### config.mk
export PLATFORM = asap7
export DESIGN_NAME = alu_result_stage
export DESIGN_NICKNAME = d
export VERILOG_FILES = /design/src/rtl/alu_result_stage.sv
export SDC_FILE = /design/constraint.sdc
export NUM_CORES = 1
export LEC_CHECK = 0
export ABC_AREA = 1
export BUFFER_PORTS_ARGS = -buffer_cell BUFx2_ASAP7_75t_R
export CELL_PAD_IN_SITES_DETAIL_PLACEMENT = 0
export CELL_PAD_IN_SITES_GLOBAL_PLACEMENT = 2
export CORE_ASPECT_RATIO = 1.75
export CORE_MARGIN = 1
export CORE_UTILIZATION = 40
export CORNER = WC
export DETAILED_ROUTE_END_ITERATION = 7
export PLACE_DENSITY_LB_ADDON = 0.1
export SLEW_MARGIN = 40
export SYNTH_ARGS = -nofsm -noshare
export SYNTH_HDL_FRONTEND = slang
export SYNTH_SLANG_ARGS = --single-unit
export TNS_END_PERCENT = 100
### constraint.sdc
# times in ps, capacitances in fF
create_clock -name clk -period 1340 [get_ports clk]
set_input_delay 134 -clock clk [delete_from_list [all_inputs] [get_ports clk]]
set_output_delay 134 -clock clk [all_outputs]
set_load 2 [all_outputs]
### src/rtl/alu_result_stage.sv
`default_nettype none
// ============================================================================
// Module      : alu_result_stage
// Description : Registered ALU output stage with zero/negative flags and a
//               two-entry skid buffer on a valid/ready handshake.
//               Optional macro ALU_STAGE_OVERFLOW_EN adds signed-add overflow.
// Revision    : 1.0 - initial release
// ============================================================================
module alu_result_stage #(
   parameter int WORD_LENGTH = 32
) (
   input  logic                   clk,
   input  logic                   reset,
   input  logic                   flush,
   input  logic                   in_valid,
   output logic                   in_ready,
   input  logic [WORD_LENGTH-1:0] alu_result,
   input  logic                   alu_carry,
   input  logic [3:0]             alu_control,
`ifdef ALU_STAGE_OVERFLOW_EN
   input  logic                   alu_sign_a,
   input  logic                   alu_sign_b,
   output logic                   out_overflow,
`endif
   output logic                   out_valid,
   input  logic                   out_ready,
   output logic [WORD_LENGTH-1:0] out_result,
   output logic                   out_carry,
   output logic                   out_zero,
   output logic                   out_negative,
   output logic [3:0]             out_control
);

`ifdef ALU_STAGE_OVERFLOW_EN
   localparam int ENTRY_W = WORD_LENGTH + 8;
`else
   localparam int ENTRY_W = WORD_LENGTH + 7;
`endif

   localparam logic [1:0] S_EMPTY = 2'd0;
   localparam logic [1:0] S_ONE   = 2'd1;
   localparam logic [1:0] S_TWO   = 2'd2;

   logic [1:0]         r_state;
   logic [1:0]         w_state_next;
   logic               r_in_ready;
   logic [ENTRY_W-1:0] r_main;
   logic [ENTRY_W-1:0] r_skid;
   logic [ENTRY_W-1:0] w_main_next;
   logic [ENTRY_W-1:0] w_skid_next;
   logic [ENTRY_W-1:0] w_in_entry;
   logic               w_accept;
   logic               w_pop;
   logic               w_zero;
   logic               w_negative;

   assign w_accept = in_valid & r_in_ready;
   assign w_pop    = out_valid & out_ready;

   // Subtract returns a magnitude, so its sign lives in the carry/borrow bit.
   assign w_zero     = (alu_result == '0);
   assign w_negative = (alu_control == 4'b0001) ? alu_carry : alu_result[WORD_LENGTH-1];

`ifdef ALU_STAGE_OVERFLOW_EN
   logic w_overflow;
   assign w_overflow = (alu_control == 4'b0010) && (alu_sign_a == alu_sign_b) &&
                       (alu_result[WORD_LENGTH-1] != alu_sign_a);
   assign w_in_entry = {w_overflow, alu_control, w_negative, w_zero, alu_carry, alu_result};
`else
   assign w_in_entry = {alu_control, w_negative, w_zero, alu_carry, alu_result};
`endif

   always_comb begin
      w_state_next = r_state;
      w_main_next  = r_main;
      w_skid_next  = r_skid;
      if (flush) begin
         w_state_next = S_EMPTY;
      end else begin
         case (r_state)
            S_EMPTY: begin
               if (w_accept) begin
                  w_main_next  = w_in_entry;
                  w_state_next = S_ONE;
               end
            end
            S_ONE: begin
               if (w_accept && w_pop) begin
                  w_main_next = w_in_entry;
               end else if (w_accept) begin
                  w_skid_next  = w_in_entry;
                  w_state_next = S_TWO;
               end else if (w_pop) begin
                  w_state_next = S_EMPTY;
               end
            end
            S_TWO: begin
               if (w_pop) begin
                  w_main_next  = r_skid;
                  w_state_next = S_ONE;
               end
            end
            default: w_state_next = S_EMPTY;
         endcase
      end
   end

   // in_ready is registered from the next state so downstream ready never
   // reaches the ALU combinationally.
   always_ff @(posedge clk or posedge reset) begin
      if (reset) begin
         r_state    <= S_EMPTY;
         r_in_ready <= 1'b1;
         r_main     <= '0;
         r_skid     <= '0;
      end else begin
         r_state    <= w_state_next;
         r_in_ready <= (w_state_next != S_TWO);
         r_main     <= w_main_next;
         r_skid     <= w_skid_next;
      end
   end

   assign in_ready     = r_in_ready;
   assign out_valid    = (r_state != S_EMPTY);
   assign out_result   = r_main[WORD_LENGTH-1:0];
   assign out_carry    = r_main[WORD_LENGTH];
   assign out_zero     = r_main[WORD_LENGTH+1];
   assign out_negative = r_main[WORD_LENGTH+2];
   assign out_control  = r_main[WORD_LENGTH+6:WORD_LENGTH+3];
`ifdef ALU_STAGE_OVERFLOW_EN
   assign out_overflow = r_main[WORD_LENGTH+7];
`endif

endmodule
`default_nettype wire
==> flow_metrics.py <==
metrics = {
    "layout": {
        "syn2layout_area_growth_pct": 23.7,
        "fin_util_pct": 50.8,
        "fill_cells": 885,
        "antenna_cells": 0,
        "layout_commonest_cell": "NOR2x1",
        "multi_input_area_sq_um": 26.7,
        "drive_gt1_share_pct": 24.1,
        "regArea_sq_um": 30.7,
        "stdcell_count": 729,
        "final_cell_mix": "NOR2x1 (99), BUFx2 (83), DFFASRHQNx1 (81), TIEHIx1 (81), AO21x1 (56)",
        "design_area_sq_um": 77.4,
        "nets": 646,
    },
    "routing": {
        "first_pass_iters": 3,
        "totalWireLength_um": 1120,
        "vias": 4085,
        "antenna_left": 0,
        "wire_per_inst_um": 1.53,
        "viasPerCell": 5.60,
        "initialDrtViolationCount": 61,
        "drc": 0,
    },
    "sta": {
        "setup_slack_ps": 850,
        "hold_violations": 0,
        "setup_tns_ps": 0,
        "rsz0062_at_grt": "false",
        "slew_headroom_pct": 43.1,
        "final_max_slew_viol_count": 0,
        "period_minus_slack_ps": 490,
        "setup_violations": 0,
        "fin_skew_ps": 5.70,
        "worst_pin_slew_ps": 182,
        "fmax_mhz": 2040,
        "fin_crit_sh_pct": 36.6,
    },
    "floorplanning": {
        "ios": 83,
        "die_area_sq_um": 212,
        "core-area_sq_um": 152,
        "start_util_pct": 41.1,
        "fp.dieW_um": 11.5,
        "fp-row-count": 60,
        "fp.dieH_um": 18.5,
    },
    "worst_setup_path": {
        "path_cells": "NAND2x2, BUFx4, BUFx12f, NOR2x1, AO21x1, AO21x2",
        "end_kind": "flip-flop",
        "crit_required_ps": 1429,
        "worst_path_largest_cell_delay_ps": 129,
        "cp.arrival_ps": 579,
        "path_delay_family": "buffers and inverters",
        "r2r_slack_ps": 850,
        "crit_buf_inv": 2,
        "cp_slowest_cell": "DFFASRHQNx1",
        "path_class": "flip-flop to flip-flop",
        "critPathMaxFanout": 25,
        "cp-start-kind": "flip-flop",
    },
    "clock_network": {
        "cts.sinks": 81,
        "numCtsBuffers": 9,
        "clock_path_buffers": 2,
        "post_cts_resized": 0,
        "hold_buffers": 0,
        "path_clk_slew_ps": 38,
        "cts_tree": "built",
        "htreeDepth": 3,
        "clock_latency_ps": 92,
        "cts_setup_buffers": 0,
        "cts-root-buf": "BUFx4",
    },
    "placed_design": {
        "dpl.hpwl_um": 828,
        "place_congestion": 0.505,
        "dpl_cell_area_sq_um": 74.5,
        "place_ws_ps": 808,
        "io_buffer_count": 82,
        "place_inst": 709,
    },
    "pwr": {
        "p_leak_nw": 714,
        "vdd_drop_max_uv": 547,
        "powerDensity_nw_per_um2": 2060,
    },
    "yosys": {
        "synth.yosys.seq_area_share_pct": 49.1,
        "ys_ff_latch": 81,
        "synth_area_leaders": "DFFASRHQNx1 (49%), NOR2x1 (14%), AO21x1 (7.8%), OAI21x1 (7.8%), NAND2x1 (7.0%)",
        "netlist_instances": 440,
        "mappedNetlistArea_sq_um": 62.5,
        "syn_avg_cell_area_sq_um": 0.142,
        "synth_top_area_cell": "DFFASRHQNx1",
        "yosysWarnings": 1,
        "synth.distinct_cells": 21,
        "yosys.area.top_type_share_pct": 49.1,
    },
    "flow_run": {
        "maxCapViolCount": 0,
    },
    "outcome": {
        "outcome": "complete, no violations",
    },
    "grt": {
        "overflow": 0,
        "grt_usage_pct": 6.71,
        "grt_pass1_wl_um": 1860,
        "grt_pass1_vias": 4036,
        "grt_max_degree": 79,
    },
    "hold_path": {
        "hold_class": "primary input to asynchronous set/reset pin",
    },
}
sequential cells by signal, summed over array words and instances (netlist names):
register	flops
r_state	2
r_main	39
r_skid	39
in_ready	1
worst reg2reg max path: stages, from the launching register on:
cell	delay (ps)
DFFASRHQNx1	129
NAND2x2	106
BUFx4	110
BUFx12f	51
NOR2x1	20
AO21x1	36
AO21x2	35
per-stage QoR:
step           power, mW  hold slack, ps
3_5_place_dp       0.124            85.5
2_1_floorplan      0.111            82.4
5_1_grt            0.166            37.0
4_1_cts            0.160            45.0
3_3_place_gp       0.122            84.6
6_report           0.159            47.2
cell type report:
cell class | instances | area share [%]
tie cells | 81 | 4.58
inverters | 51 | 2.98
clock buffers | 13 | 2.09
repair buffers | 97 | 11.3
well taps | 120 | 4.52
flip-flops and latches | 81 | 39.7
multi-input cells | 283 | 34.5
clock inverters | 3 | 0.339
per-layer routing:
| metal | GRT usage [%] | up-vias | wire length, um |
|---|---|---|---|
| M7 | 0 | - | 0 |
| M6 | 0 | 0 | 0 |
| M5 | 2.64 | 0 | 58 |
| M4 | 2.27 | 53 | 68 |
| M3 | 14.4 | 156 | 585 |
| M2 | 13.4 | 2256 | 406 |
| M1 | - | 1620 | - |
synthesized netlist by cell type (all sizes together):
cell and n:
AOI21 3, NAND2 53, TIEHI 1, DFFASRHQN 81, AO21 77, AND4 1
AND2 5, OAI21 42, OA21 1, NOR2 100, BUF 24, INV 51
NAND3 1
report_power, final:
group          internal, mW  switching (mW)  total, mW
registers            0.0688          0.0117     0.0807
logic                0.0208          0.0202     0.0415
clock network        0.0182          0.0190     0.0372
total                 0.108          0.0509      0.159
cells by family (layout without fill, tap and decap cells):
group / count (synthesis) / after routing / share of synthesized area, %
AND/OR/NAND/NOR: 160 / 160 / 22.9
AO/OA/AOI/OAI: 123 / 123 / 19.8
flip-flops: 81 / 81 / 49.1
buffers and inverters: 75 / 164 / 8.09
other: 1 / 81 / 0.0700
final timing paths:
kind / start / end / cells after the start
max reg2reg: r_state[0]$_DFF_PP0_ / r_main[11]$_DFFE_PP0P_ / 6
min in group clk: alu_carry / r_skid[32]$_DFFE_PP0P_ / 3
max in group asynchronous: reset / r_skid[13]$_DFFE_PP0P_ / 7
min: reset / r_main[11]$_DFFE_PP0P_ / 2
max: r_state[0]$_DFF_PP0_ / r_main[11]$_DFFE_PP0P_ / 6
min reg2reg: r_skid[32]$_DFFE_PP0P_ / r_skid[32]$_DFFE_PP0P_ / 1
Note: power is estimated with default switching activity, not from simulation.
